===== src/rtl/perf_event_sched.sv =====
// Round-robin scheduler for three read-only perf counters sharing one incrementer, plus a
// four-phase req/ack read port. Define PERF_CLEAR_ON_READ_EN for destructive reads.

module perf_event_slot #(
  parameter int CNT_W  = 20,
  parameter int PEND_W = 3
) (
  input  logic             clk,
  input  logic             reset,
  input  logic             ev_i,
  input  logic             gnt_i,
  input  logic             clr_cnt_i,
  input  logic             clr_drop_i,
  output logic             pend_nz_o,
  output logic [CNT_W-1:0] cnt_o,
  output logic             drop_o
);
  localparam logic [PEND_W-1:0] PEND_MAX = '1;
  localparam logic [PEND_W-1:0] PEND_ONE = {{(PEND_W-1){1'b0}}, 1'b1};
  localparam logic [CNT_W-1:0]  CNT_ONE  = {{(CNT_W-1){1'b0}}, 1'b1};

  logic [PEND_W-1:0] pend_q, pend_d;
  logic [CNT_W-1:0]  cnt_q, cnt_d;
  logic              drop_q, drop_d;

  always_comb begin
    pend_d = pend_q;
    // a drop on the clearing edge must win so the loss is not hidden
    drop_d = drop_q & ~clr_drop_i;
    case ({ev_i, gnt_i})
      2'b10: begin
        if (pend_q == PEND_MAX) drop_d = 1'b1;
        else                    pend_d = pend_q + PEND_ONE;
      end
      2'b01:   pend_d = pend_q - PEND_ONE;
      default: ;
    endcase
    cnt_d = clr_cnt_i ? '0 : cnt_q;
    if (gnt_i) cnt_d = cnt_d + CNT_ONE;
  end

  always_ff @(posedge clk or posedge reset) begin
    if (reset) begin
      pend_q <= '0;
      cnt_q  <= '0;
      drop_q <= 1'b0;
    end else begin
      pend_q <= pend_d;
      cnt_q  <= cnt_d;
      drop_q <= drop_d;
    end
  end

  assign pend_nz_o = |pend_q;
  assign cnt_o     = cnt_q;
  assign drop_o    = drop_q;
endmodule

module perf_event_sched #(
  parameter int CNT_W  = 20,
  parameter int PEND_W = 3
) (
  input  logic             clk,
  input  logic             reset,
  input  logic             ev_instr_i,
  input  logic             ev_mem_acc_i,
  input  logic             ev_mem_corr_i,
  input  logic             rd_req_i,
  input  logic [1:0]       rd_sel_i,
  output logic             rd_ack_o,
  output logic [CNT_W-1:0] rd_data_o,
  output logic [2:0]       ev_drop_o,
  output logic             busy_o
);
  localparam logic [1:0] S_IDLE = 2'd0;
  localparam logic [1:0] S_CAPT = 2'd1;
  localparam logic [1:0] S_ACK  = 2'd2;

  logic [2:0]            ev, gnt, clr_cnt, pend_nz, drop;
  logic [2:0][CNT_W-1:0] cnt;
  logic                  clr_drop, capt, gnt_vld;
  logic [1:0]            gidx, rr_q, rr_d;
  logic [2:0]            cand;
  logic [1:0]            state_q, state_d, sel_q, sel_d;
  logic                  ack_q, ack_d;
  logic [CNT_W-1:0]      data_q, data_d;

  assign ev = {ev_mem_corr_i, ev_mem_acc_i, ev_instr_i};

  for (genvar i = 0; i < 3; i++) begin : g_slot
    perf_event_slot #(.CNT_W(CNT_W), .PEND_W(PEND_W)) u_slot (
      .clk        (clk),
      .reset      (reset),
      .ev_i       (ev[i]),
      .gnt_i      (gnt[i]),
      .clr_cnt_i  (clr_cnt[i]),
      .clr_drop_i (clr_drop),
      .pend_nz_o  (pend_nz[i]),
      .cnt_o      (cnt[i]),
      .drop_o     (drop[i])
    );
  end

  // search from the RR pointer upward, modulo 3
  always_comb begin
    gnt_vld = 1'b0;
    gidx    = rr_q;
    cand    = '0;
    for (int k = 0; k < 3; k++) begin
      cand = {1'b0, rr_q} + 3'(k);
      if (cand >= 3'd3) cand = cand - 3'd3;
      if (!gnt_vld && pend_nz[cand[1:0]]) begin
        gnt_vld = 1'b1;
        gidx    = cand[1:0];
      end
    end
    gnt  = gnt_vld ? (3'b001 << gidx) : 3'b000;
    rr_d = gnt_vld ? ((gidx == 2'd2) ? 2'd0 : gidx + 2'd1) : rr_q;
  end

  assign capt = (state_q == S_CAPT);

`ifdef PERF_CLEAR_ON_READ_EN
  assign clr_cnt  = (capt && sel_q != 2'd3) ? (3'b001 << sel_q) : 3'b000;
  assign clr_drop = capt && (sel_q == 2'd3);
`else
  assign clr_cnt  = 3'b000;
  assign clr_drop = 1'b0;
`endif

  always_comb begin
    state_d = state_q;
    sel_d   = sel_q;
    ack_d   = ack_q;
    data_d  = data_q;
    case (state_q)
      S_IDLE: if (rd_req_i) begin
        sel_d   = rd_sel_i;
        state_d = S_CAPT;
      end
      S_CAPT: begin
        // sampled before any increment committing on this same edge
        data_d  = (sel_q == 2'd3) ? {{(CNT_W-3){1'b0}}, drop} : cnt[sel_q];
        ack_d   = 1'b1;
        state_d = S_ACK;
      end
      S_ACK: if (!rd_req_i) begin
        ack_d   = 1'b0;
        state_d = S_IDLE;
      end
      default: begin
        ack_d   = 1'b0;
        state_d = S_IDLE;
      end
    endcase
  end

  always_ff @(posedge clk or posedge reset) begin
    if (reset) begin
      rr_q    <= 2'd0;
      state_q <= S_IDLE;
      sel_q   <= 2'd0;
      ack_q   <= 1'b0;
      data_q  <= '0;
    end else begin
      rr_q    <= rr_d;
      state_q <= state_d;
      sel_q   <= sel_d;
      ack_q   <= ack_d;
      data_q  <= data_d;
    end
  end

  assign rd_ack_o  = ack_q;
  assign rd_data_o = data_q;
  assign ev_drop_o = drop;
  assign busy_o    = |pend_nz;
endmodule


===== config.mk =====
export PLATFORM = asap7
export DESIGN_NAME = perf_event_sched
export DESIGN_NICKNAME = d
export VERILOG_FILES = /design/src/rtl/perf_event_sched.sv
export SDC_FILE = /design/constraint.sdc
export NUM_CORES = 1
export LEC_CHECK = 0
export BUFFER_PORTS_ARGS = -buffer_cell BUFx2_ASAP7_75t_R
export CORE_MARGIN = 1.2
export CORE_UTILIZATION = 55
export CORNER = BC
export CTS_CLUSTER_SIZE = 16
export DETAILED_ROUTE_END_ITERATION = 10
export PLACE_DENSITY = 0.75
export SLEW_MARGIN = 20
export SYNTH_ARGS = -nofsm -noshare
export SYNTH_HDL_FRONTEND = slang
export SYNTH_SLANG_ARGS = --single-unit

===== constraint.sdc =====
# times in ps, capacitances in fF
create_clock -name clk -period 520 [get_ports clk]
set_input_delay 0 -clock clk [delete_from_list [all_inputs] [get_ports clk]]
set_output_delay 0 -clock clk [all_outputs]
set_load 5 [all_outputs]

==> Yosys cells after proc, flatten, opt, wreduce, memory -nomap -nowiden <==
Index checks and enable logic that the tools add are counted.
{ "totals": {"register_bits": 99, "wordCells": 117} }
{ "classes": {"n_mux": 40, "shift": 1, "addsub": 15, "magnitude_cmp": 7, "n_eq_ne": 18, "n_reduce_logical": 21, "n_bitwise": 1} }
{ "ops": {"columns": ["cell", "n"], "rows": [
  ["two-way mux 20 bit", 5],
  ["adder 20 x 1 -> 20 bit (second input constant)", 3],
  ["binary-select mux 20 bit (select 2 bit)", 1],
  ["two-way mux 2 bit", 9],
  ["one-hot mux 3 bit (2 select lines)", 3],
  ["AND reduction 2 bit", 9],
  ["two-way mux 1 bit", 13],
  ["== test 2 bit (second input constant)", 6],
  ["< comparator 2 x 3 -> 1 bit (second input constant)", 4],
  ["two-way mux 3 bit", 4],
  ["inequality test 2 bit (second input constant)", 5],
  ["adder 3 x 1 -> 3 bit (second input constant)", 3],
  ["== test 3 bit (second input constant)", 3],
  ["OR reduction 3 bit", 3],
  ["OR reduction 9 bit", 1],
  ["subtractor 3 x 1 -> 3 bit (second input constant)", 3],
  ["== test 2 x 1 -> 1 bit (second input constant)", 4],
  ["binary-select mux 1 bit (select 2 bit)", 3],
  [">= comparator 3 x 2 -> 1 bit (second input constant)", 2],
  ["one-hot mux 2 bit (3 select lines)", 1],
  ["nonzero test 2 bit", 3],
  ["subtractor 2 bit (second input constant)", 3],
  ["adder 2 x 1 -> 3 bit (second input constant)", 1],
  ["adder 2 x 2 -> 3 bit (second input constant)", 1],
  ["other kinds (8)", 10]
]} }

==> Logic depth before layout (Yosys ltp) <==
Gate-level depths: netlist of the first run.
{ "logic_depth": {"ltp_word": 16, "mapped_depth": 9, "depth_no_buf": 6} }

==> By module <==
Synthesis of the first run repeated with hierarchy kept, for this count alone.
{ "hier_totals": {"cells_unflattened": 665, "hier_area_um2": 90.906} }
{ "modules_own_cells": {"columns": ["mod", "area_each_um2", "cells_each", "n_inst", "seq_area_each_um2"], "rows": [
  ["perf_event_slot", 22.030, 160, 3, 9.098],
  ["perf_event_sched", 24.815, 185, 1, 10.235]
]} }

==> Worst setup path before layout of the first run <==
OpenSTA, ideal clock, no wires.
{ "synth_timing": {"path_type": "register to register", "startpoint": "register g_slot[0].u_slot.cnt_q[6]", "endpoint": "register g_slot[0].u_slot.cnt_q[19]", "setup_ps": 14.7, "t_arrival_ps": 242.4, "path_buffers": 1, "period_less_slack_ps": 257.1, "stages_incl_launch_ff": 8, "slack_ps": 262.9, "cell_sequence": "DFFASRHQNx1 -> OR4x1 -> OR3x1 -> OR4x1 -> OR3x1 -> BUFx3 -> OR5x1 -> XOR2x2"} }
{ "synth_between": {"elab_chain_len": 2} }
{ "synth_rtl": {"columns": ["item", "line", "source"], "rows": [
  ["start, declared", "23", "logic [CNT_W-1:0] cnt_q, cnt_d;"],
  ["start signal, assigned", "49", "cnt_q <= cnt_d;"],
  ["adder 20 x 1 -> 20 bit", "39", "if (gnt_i) cnt_d = cnt_d + CNT_ONE;"],
  ["two-way mux 20 bit", "39", null]
]} }
No other way between the ends. The select of a mux whose other input is x is not followed.
A chain may end at the register's enable or synchronous reset.

==> Worst setup path after layout of the first run <==
{ "layout_timing": {"startpoint": "register g_slot[2].u_slot.pend_q[0]", "endpoint": "register g_slot[0].u_slot.cnt_q[19]"} }
{ "layout_between": {"elab_chain_len": 12} }
{ "layout_rtl": {"columns": ["item", "line", "source"], "rows": [
  ["start, declared", "22", "logic [PEND_W-1:0] pend_q, pend_d;"],
  ["start signal, assigned", "48", "pend_q <= pend_d;"],
  ["OR reduction 3 bit (*)", "54", "assign pend_nz_o = |pend_q;"],
  ["binary-select mux 1 bit (select 2 bit)", "112", "if (!gnt_vld && pend_nz[cand[1:0]]) begin"],
  ["two-way mux 1 bit (implied by the code)", "112", null],
  ["two-way mux 1 bit", "112", null],
  ["logical NOT 1 bit", "112", null],
  ["logical AND 1 bit", "112", null],
  ["two-way mux 1 bit", "112", null],
  ["logical NOT 1 bit", "112", null],
  ["logical AND 1 bit", "112", null],
  ["two-way mux 2 bit", "112", null],
  ["left shift 1 x 2 -> 3 bit", "117", "gnt = gnt_vld ? (3'b001 << gidx) : 3'b000;"],
  ["two-way mux 3 bit (*)", "117", null]
]} }
Mark *: on every way between the ends. The rest lies on a longest branch, timed or not. The select of a mux whose other input is x is not followed.

==> run metrics, run 1 <==
status completed; P&R area growth vs syn 13.83%; FF-to-FF path depth 6; post-synth top area share 49.37%; Setup WS post-layout 213.3 ps; Worst Tran Pin Value 149.5 ps; syn avg cell area 0.1530 µm²; post-DP HPWL 916.8 µm; Yosys reg bits 99; final core utilization 65.42%; Peak Freq 3.261 GHz; share of cells above drive strength 1 32.18%; first-pass GRT wire length 2.091 mm; # fillers 640; Reg clk slew, reported paths 22 ps; Wirelength per Cell 1.749 µm; maximum fanout along the worst path 15; clock buffer depth 2; CP required 557 ps; post-CTS setup buffer count 0; clock sinks 99; Hold Buf Count CTS 20; unrepaired setup endpoints after global routing no; Slew headroom 53.30%; Final TNS setup 0 ps; dpl cells 683; die width 14.16 µm; Final Instance Area 86.53 µm²; hold depth 5; minimum clock period 306.7 ps; grt total ovfl 0; Resized cells post-CTS 0; Detailed Route Iter0 Violations 145; final hold vios 0; DRC errors left 0; WP data arrival 344 ps; Vias 4884; Die ar. 200.4 µm²; DP Area 83.02 µm²; Port Buffers 32; vias in the first global route 4334; biggest area consumer among synthesized cells DFFASRHQNx1; Core ar. 132.3 µm²; Cell variety after synth 29; Initial Util 57.47%; Final Net Count 640; Num CTS Buffers 9; Worst setup EP type register; max-slew violations 0; slowest CP cell DFFASRHQNx1; Max IR drop VDD 4637 µV; Cell Chain, Critical Path AND3x1 > INVx1 > AO221x1 > OR3x1 > OR5x1 > XOR2x2; Final setup viols 0; largest net degree at the start of global routing 56; GR Util All Layers 8.115%; crit share post-route 58.97%; final setup skew 5.003 ps; Max Cap Viol 0; Rows 42; top post-synthesis cells by area DFFASRHQNx1, XNOR2x2, OA21x2; antenna cell count 0; power per cell area 13520 nW/µm²; DRT antenna net count 0; Hold WC Path Type input port to register; CTS tree done; Ports 33; final cell count without fillers 721; DR pass1 iterations 4; Die Y 14.16 µm; vias per cell 6.774; H-tree levels 3; Synth Instances 497; Clock Latency Late Sink 51 ps; routability cong. 0.5536; Synth Cell Area 76.02 µm²; Setup crit start kind register; Total Power 1.170 mW; YS warnings 1; post-synthesis sequential area ratio 49.37%; routed wire length 1.261 mm; Setup Crit Path Kind register to register; slowest stage delay, CP 63 ps; Min Hold Slack 4.353 ps; Leak Pwr 40.56 nW; pre-CTS WS 218.5 ps; clk root buf BUFx4
-- cell usage in the layout, fill, tap and decap left out, types with 11 or more instances in the layout --
| cell | count |
|---|---|
| AND2x2 | 18 |
| AO221x1 | 17 |
| BUFx2 | 54 |
| DFFASRHQNx1 | 99 |
| INVx1 | 73 |
| NAND2x1 | 33 |
| OA211x2 | 11 |
| OA21x2 | 44 |
| OAI21x1 | 22 |
| OR3x1 | 32 |
| OR4x1 | 23 |
| TIEHIx1 | 99 |
| XNOR2x2 | 31 |
| XOR2x2 | 16 |
-- final timing paths --
path	start	end	slack (ps)
max in group asynchronous	reset	rd_data_o[2]	402
worst max register to register	g_slot[2].u_slot.pend_q[0]	g_slot[0].u_slot.cnt_o[19]	213
min in group asynchronous	reset	g_slot[0].u_slot.cnt_o[14]	6
worst min-delay path	ev_mem_acc_i	g_slot[1].u_slot.pend_q[1]	4
worst max-delay path	g_slot[2].u_slot.pend_q[0]	g_slot[0].u_slot.cnt_o[19]	213
worst min register to register	g_slot[1].u_slot.drop_o	g_slot[1].u_slot.drop_o	37
-- where the power goes --
group          switching, mW  leakage, nW  internal [mW]
clock                 0.0973         1.55         0.0812
combinational          0.282         28.0          0.273
sequential            0.0897         11.0          0.348
total                  0.469         40.6          0.701
-- registers in the layout (all words and copies together), names as in the netlist --
name / cells
sel_q: 2
rr_q: 2
g_slot.u_slot.cnt_o: 60
rd_data_o: 20
state_q: 2
g_slot.u_slot.drop_o: 3
rd_ack_o: 1
g_slot.u_slot.pend_q: 9
-- synth_stat cells, drive strengths merged --
cell        n
OR2         8
AO221      17
OR3        32
NAND3       1
TIEHI       1
NOR2        9
OR4        23
AND4        3
OA22        2
AND3        4
NAND2      33
OAI21      22
OA21       44
OR5         4
AO211       1
DFFASRHQN  99
OA211      11
AOI21       3
AOI211      2
AO21        7
AO31        1
OAI22       1
AND2       18
XNOR2      31
XOR2       16
INV        74
BUF        30
-- cell type report --
class	count	area (µm²)	share of cell area [%]
clock inverters	4	0.3499	0.4044
multi-input cells	293	32.95	38.08
well taps	84	2.449	2.831
inverters	74	3.251	3.757
repair buffers	56	4.112	4.751
clock buffers	12	1.560	1.803
tie cells	99	4.330	5.004
flip-flops and latches	99	37.53	43.37
-- per-layer routing --
layer	global-route usage [%]	vias to the layer above	wire length (µm)
M1	-	1824	-
M2	19.59	2767	481
M3	15.83	266	632
M4	2.869	27	122
M5	1.635	0	24
M6	0	0	0
M7	0	-	0
-- cells by family after synthesis --
logic type	after synthesis	synth area share, %
xor gates and xnor gates	47	9.916
other	1	0.05754
buffers and inverters	104	7.231
DFF	99	49.37
and+or+nand+nor	135	16.28
AOI/OAI and AO/OA	111	17.15
-- worst max-delay path: cells and delay by family (launching register included) --
kind	cells	cell delay [ps]
compound gates	1	58
xor+xnor	1	25
buf+inv	1	15
simple gates	3	129
flops	1	63
(Power assumes the default switching activity.)
==> run 2, diff against run 1 <==
- PLACE_DENSITY: 0.75 -> 0.78
- clock period: 520 -> 270 ps (I/O delays scaled with it)
==> run 2 against run 1 <==
- power rose by 98%
- utilization up 1.6 points
- critical endpoint unchanged
- global-route usage up 0.070 points
- count of clock-buffer cells in the layout is 1 higher
- flip-flop and latch count did not move
- via count grew 1.8%
==> run metrics, run 2 (synthesis gave the netlist of run 1 again) <==
status completed; WP data arrival 295 ps (-49 ps); DRC errors left 0 (unchanged); Worst setup EP type register; Rows 42 (unchanged); Die ar. 200.4 µm² (unchanged); DR pass1 iterations 4 (unchanged); post-CTS setup buffer count 0 (unchanged); Initial Util 57.47% (unchanged); Slew headroom 52.43% (-0.87 points); share of cells above drive strength 1 34.64% (+2.5 points); vias in the first global route 4442 (+2.5%); CP top delay family simple AND/OR/NAND/NOR gates; routability cong. 0.5541 (about the same); routed wire length 1.287 mm (+2.1%); Final setup viols 0 (unchanged); CTS tree done; slowest stage delay, CP 45 ps (-18 ps); Cell Chain, Critical Path OR4x1 > OR3x1 > OR4x1 > OR3x1 > OR5x1 > XOR2x2; largest net degree at the start of global routing 61 (+8.9%); Buf/Inv on CP 0 (-1); power per cell area 26150 nW/µm² (+93%); Vias 4970 (+1.8%); P&R area growth vs syn 16.59%; vias per cell 6.671 (-1.5%); max-slew violations 0 (unchanged); DRT antenna net count 0 (unchanged); post-DP HPWL 968.3 µm (+5.6%); Worst Tran Pin Value 152.2 ps (+2.771 ps); Peak Freq 3.854 GHz (+18%); final cell count without fillers 745 (+3.3%); dpl cells 706 (+3.4%); Final TNS setup 0 ps (unchanged); Setup Crit Path Kind register to register; Hold Buf Count CTS 21 (+5.0%); clock sinks 99 (unchanged); Die Y 14.16 µm (unchanged); die width 14.16 µm (unchanged); Core ar. 132.3 µm² (unchanged); minimum clock period 259.5 ps (-47.21 ps); unrepaired setup endpoints after global routing no; Leak Pwr 42.55 nW (+4.9%); min-delay src ev_mem_corr_i; Port Buffers 32 (unchanged); Final Net Count 664 (+3.8%); CP required 306 ps (-251 ps); GR Util All Layers 8.185% (+0.070 points); grt total ovfl 0 (unchanged); H-tree levels 3 (unchanged); Ports 33 (unchanged); RR Startpoint g_slot[0].u_slot.cnt_o[8]; antenna cell count 0 (unchanged); Clock Latency Late Sink 49 ps (-2 ps); clock buffer depth 2 (unchanged); first-pass GRT wire length 2.103 mm (+0.57%); Reg clk slew, reported paths 20 ps (-2 ps); maximum fanout along the worst path 8 (-7); most frequent cells in the layout DFFASRHQNx1, TIEHIx1, INVx1, BUFx2, OA21x2; Resized cells post-CTS 0 (unchanged); Setup crit start kind register; final hold vios 0 (unchanged); Detailed Route Iter0 Violations 122 (-16%); clk root buf BUFx4; # fillers 685 (+7.0%); slowest CP cell DFFASRHQNx1; max reg flops 60 (unchanged); Max IR drop VDD 10400 µV (+120%); Max Cap Viol 0 (unchanged); final setup skew 3.203 ps (-1.800 ps); Num CTS Buffers 9 (unchanged); Setup crit start g_slot[0].u_slot.cnt_o[8]; crit share post-route 96.10% (+37 points); Wirelength per Cell 1.728 µm (-1.2%); Hold WC Path Type input port to register
==> run 2: final cells by class <==
class,instances,area (µm²),area share [%]
clock buffers,13,1.575,1.777
clock inverters,3,0.2333,0.2632
inverters,74,3.251,3.668
multi-input cells,293,32.95,37.18
flip-flops and latches,99,37.53,42.34
well taps,84,2.449,2.764
tie cells,99,4.330,4.886
repair buffers,80,6.313,7.123
==> run 2: through the flow <==
| stage | total power [mW] | util [%] | cell area, µm² | hold WS, ps | setup slack [ps] |
|---|---|---|---|---|---|
| 2_1_floorplan | 1.783 | - | 80.31 | 4.883 | 12.88 |
| 3_3_place_gp | 1.963 | 64.37 | 85.15 | 16.42 | 19.81 |
| 3_5_place_dp | 1.981 | 64.37 | 85.15 | 16.73 | 14.54 |
| 4_1_cts | 2.322 | 66.90 | 88.49 | 0.1863 | 10.78 |
| 5_1_grt | 2.394 | 67.01 | 88.63 | 1.577 | 5.432 |
| 6_report | 2.318 | 67.01 | 88.63 | 3.611 | 10.54 |
==> run 2: path summary, 6_finish.rpt <==
path | slack, ps | endpoint | cells after the start
hold / removal | 4 | g_slot[2].u_slot.drop_o | 6
min in group asynchronous | 13 | g_slot[2].u_slot.cnt_o[14] | 6
setup reg to reg | 11 | g_slot[0].u_slot.cnt_o[19] | 6
max in group asynchronous | 213 | rd_data_o[3] | 6
hold reg to reg | 37 | g_slot[1].u_slot.drop_o | 1
setup / recovery | 11 | g_slot[0].u_slot.cnt_o[19] | 6
==> run 2: routing by layer <==
layer  GRT usage (%)  vias to the layer above  wire length (µm)
M7                 0                        -                 0
M6                 0                        0                 0
M5             2.578                        0                30
M4             1.946                       28               120
M3             16.57                      265               648
M2             19.07                     2805               487
M1                 -                     1872                 -
==> run 2: worst min-delay path, cell delays in order <==
cell and delay, ps:
BUFx2 11, BUFx2 13, BUFx2 14, OAI21x1 9, OR4x1 14, NAND2x1 5
==> run 2: report_power, final <==
part,internal [mW],total (mW),switching [mW]
Sequential,0.670,0.790,0.120
Combinational,0.585,1.20,0.614
Clock,0.149,0.329,0.180
Total,1.40,2.32,0.914
==> run 3, diff against run 2 <==
- SYNTH_HIERARCHICAL: default -> 1
- SYNTH_MINIMUM_KEEP_SIZE: default -> 0
==> run 3 against run 2 <==
- wire length is 35% higher
- count of clock-buffer cells in the layout fell by 1
- clock skew increased by 1.3 ps
- critical path type unchanged
==> run metrics, run 3 <==
slowest stage delay, CP 55 ps (+10 ps); YS warnings 35 (+34); DR pass1 iterations 4 (unchanged); crit share post-route 98.12% (+2.0 points); Port Buffers 32 (unchanged); routability cong. 0.5532 (-0.16%); biggest area consumer among synthesized cells DFFASRHQNx1; final core utilization 62.87% (-4.1 points); Reg clk slew, reported paths 22 ps (+2 ps); Worst Tran Pin Value 170.7 ps (+18.50 ps); Vias 6464 (+30%); Synth Cell Area 90.91 µm² (+20%); maximum fanout along the worst path 8 (unchanged); Clock Latency Late Sink 51 ps (about the same); Num CTS Buffers 9 (unchanged); Wirelength per Cell 1.905 µm (+10%); DRT antenna net count 0 (unchanged); most numerous cell in the Yosys netlist INVx1; dpl cells 869 (+23%); # fillers 838 (+22%); top post-synthesis cells by area DFFASRHQNx1, XNOR2x2, INVx1; final hold vios 0 (unchanged); Synth Instances 665 (+34%); Rows 47 (+12%); Die Y 15.26 µm (+7.8%); DRC errors left 0 (unchanged); Ports 33 (unchanged); dominant synthesized flop cell DFFASRHQNx1; leading cell type in the layout, fill and taps excluded INVx1; minimum clock period 264.9 ps (+5.461 ps); Peak Freq 3.775 GHz (-2.1%); clock sinks 99 (unchanged); WP data arrival 301 ps (+6 ps); unrepaired setup endpoints after global routing yes; Max IR drop VDD 7290 µV (-30%); clock buffer depth 2 (unchanged); Setup Crit Path Kind register to register; Initial Util 55.97% (-1.5 points); P&R area growth vs syn 12.32%; post-CTS setup buffer count 0 (unchanged); H-tree levels 3 (unchanged); post-synth top area share 41.28% (-8.1 points); Leak Pwr 48.63 nW (+14%); clk root buf BUFx4; antenna cell count 0 (unchanged); slowest CP cell DFFASRHQNx1; post-synthesis sequential area ratio 41.28% (-8.1 points); Setup crit start kind register; Hold WC Path Type input port to asynchronous set/reset pin; Cell Chain, Critical Path AND3x1 > INVx1 > OA211x2 > NOR3x1 > BUFx3 > AND4x1 > AND5x1 > OA21x2; first-pass GRT wire length 2.814 mm (+34%); die width 15.26 µm (+7.8%); syn avg cell area 0.1367 µm² (-11%); vias in the first global route 5784 (+30%); Core ar. 162.4 µm² (+23%); power per cell area 20030 nW/µm² (-23%); status completed; most frequent cells after synthesis INVx1, DFFASRHQNx1, NOR2x1, OR3x1, AND2x2; most frequent cells in the layout INVx1, DFFASRHQNx1, TIEHIx1, BUFx2, NOR2x1; grt total ovfl 0 (unchanged); Cell variety after synth 37 (+28%); CTS tree done; routed wire length 1.735 mm (+35%); RR Startpoint g_slot[2].u_slot/pend_q[0]; largest net degree at the start of global routing 28 (-54%); post-DP HPWL 1.297 mm (+34%); Slew headroom 46.65% (-5.8 points); Detailed Route Iter0 Violations 173 (+42%); Final Net Count 820 (+23%); FF-to-FF path depth 8 (+2); Setup crit start g_slot[2].u_slot/pend_q[0]; Max Cap Viol 0 (unchanged); GR Util All Layers 9.290% (+1.1 points); CP required 307 ps (about the same); Final TNS setup 0 ps (unchanged); share of cells above drive strength 1 31.09% (-3.6 points); Die ar. 232.7 µm² (+16%); Worst setup EP type register; max-slew violations 0 (unchanged); final cell count without fillers 911 (+22%); Synth async-reset ratio 100.0% (unchanged); max reg flops 60 (unchanged); Final setup viols 0 (unchanged); final setup skew 4.540 ps (+1.337 ps); Yosys reg bits 99 (unchanged); vias per cell 7.095 (+6.4%)
## run 3: cell count changes after synthesis, sizes merged, moves of 9 or more
cell | before | now
OAI21 | 22 | 7
OA21 | 44 | 28
OA31 | 0 | 9
AND5 | 0 | 12
BUF | 30 | 39
NAND2 | 33 | 12
NOR2 | 9 | 49
XOR2 | 16 | 3
AND3 | 4 | 19
AND2 | 18 | 36
INV | 74 | 115
AO21 | 7 | 38
OR2 | 8 | 28
## run 3: worst paths after layout
| check | endpoint | slack, ps |
|---|---|---|
| max | g_slot[0].u_slot/cnt_o[18] | 5 |
| min | g_slot[2].u_slot/pend_q[0] | 0.8 |
| max reg2reg | g_slot[0].u_slot/cnt_o[18] | 5 |
| min reg2reg | g_slot[1].u_slot/drop_o | 39 |
| max in group asynchronous | g_slot[0].u_slot/cnt_o[12] | 229 |
| min in group clk | sel_q[1] | 9 |
## run 3: logic make-up (layout without fill, tap and decap cells)
logic type	after synthesis	count (layout)	share of synthesized area, %
and+or+nand+nor	239	239	24.38
buffers and inverters	154	206	9.463
AOI/OAI and AO/OA	129	129	17.71
DFF	99	99	41.28
xor gates and xnor gates	39	39	6.929
other	5	105	0.2406
## run 3: cell type report
type | instances | area [µm²] | share of cell area [%]
Multi-Input combinational cell | 407 | 44.59 | 43.67
Sequential cell | 99 | 37.53 | 36.76
Timing Repair Buffer | 75 | 5.715 | 5.598
Inverter | 115 | 5.132 | 5.026
Tie cell | 105 | 4.593 | 4.498
Tap cell | 94 | 2.741 | 2.685
Clock buffer | 12 | 1.458 | 1.428
Clock inverter | 4 | 0.3499 | 0.3427
## run 3: through the flow
step                      worst slack [ps]  total power, mW  hold WS, ps  cell area, µm²
final                                5.080            2.045       0.8032           102.1
after CTS                            1.402            2.044      0.03888           102.1
after floorplan                     -1.303            1.544        4.883           95.34
after global placement               7.857            1.679        17.01           98.37
after global routing                0.2880            2.110        1.566           102.1
after detailed placement             5.571            1.699        16.88           98.37
## run 3: power breakdown
part	leakage, nW	switching [mW]	internal, mW
Clock	1.45	0.195	0.145
Combinational	36.6	0.573	0.454
Sequential	10.6	0.0810	0.598
## run 3: routing by layer
| layer | wire, µm | global-route usage (%) | share of wire [%] | up-vias |
|---|---|---|---|---|
| M2 | 654 | 21.67 | 38 | 3623 |
| M6 | 0 | 0 | 0 | 0 |
| M5 | 30 | 2.142 | 1.7 | 0 |
| M4 | 146 | 1.591 | 8.4 | 34 |
| M3 | 903 | 19.62 | 52 | 398 |
| M1 | - | - | - | 2409 |
| M7 | 0 | 0 | 0 | - |
## run 3: repair_timing
| action | 4_1_cts | 5_1_grt |
|---|---|---|
| hold buffers | 26 | 0 |
| gates resized for setup | 0 | 2 |
| endpoints found under the hold margin | 116 | 0 |
| endpoints found under the setup margin | 0 | 11 |
## run 3: critical path, delay by kind of cell (launching register included)
family | cells | cell delay, ps
and+or+nand+nor | 4 | 116
DFF | 1 | 55
buffers and inverters | 2 | 35
AOI/OAI and AO/OA | 2 | 43
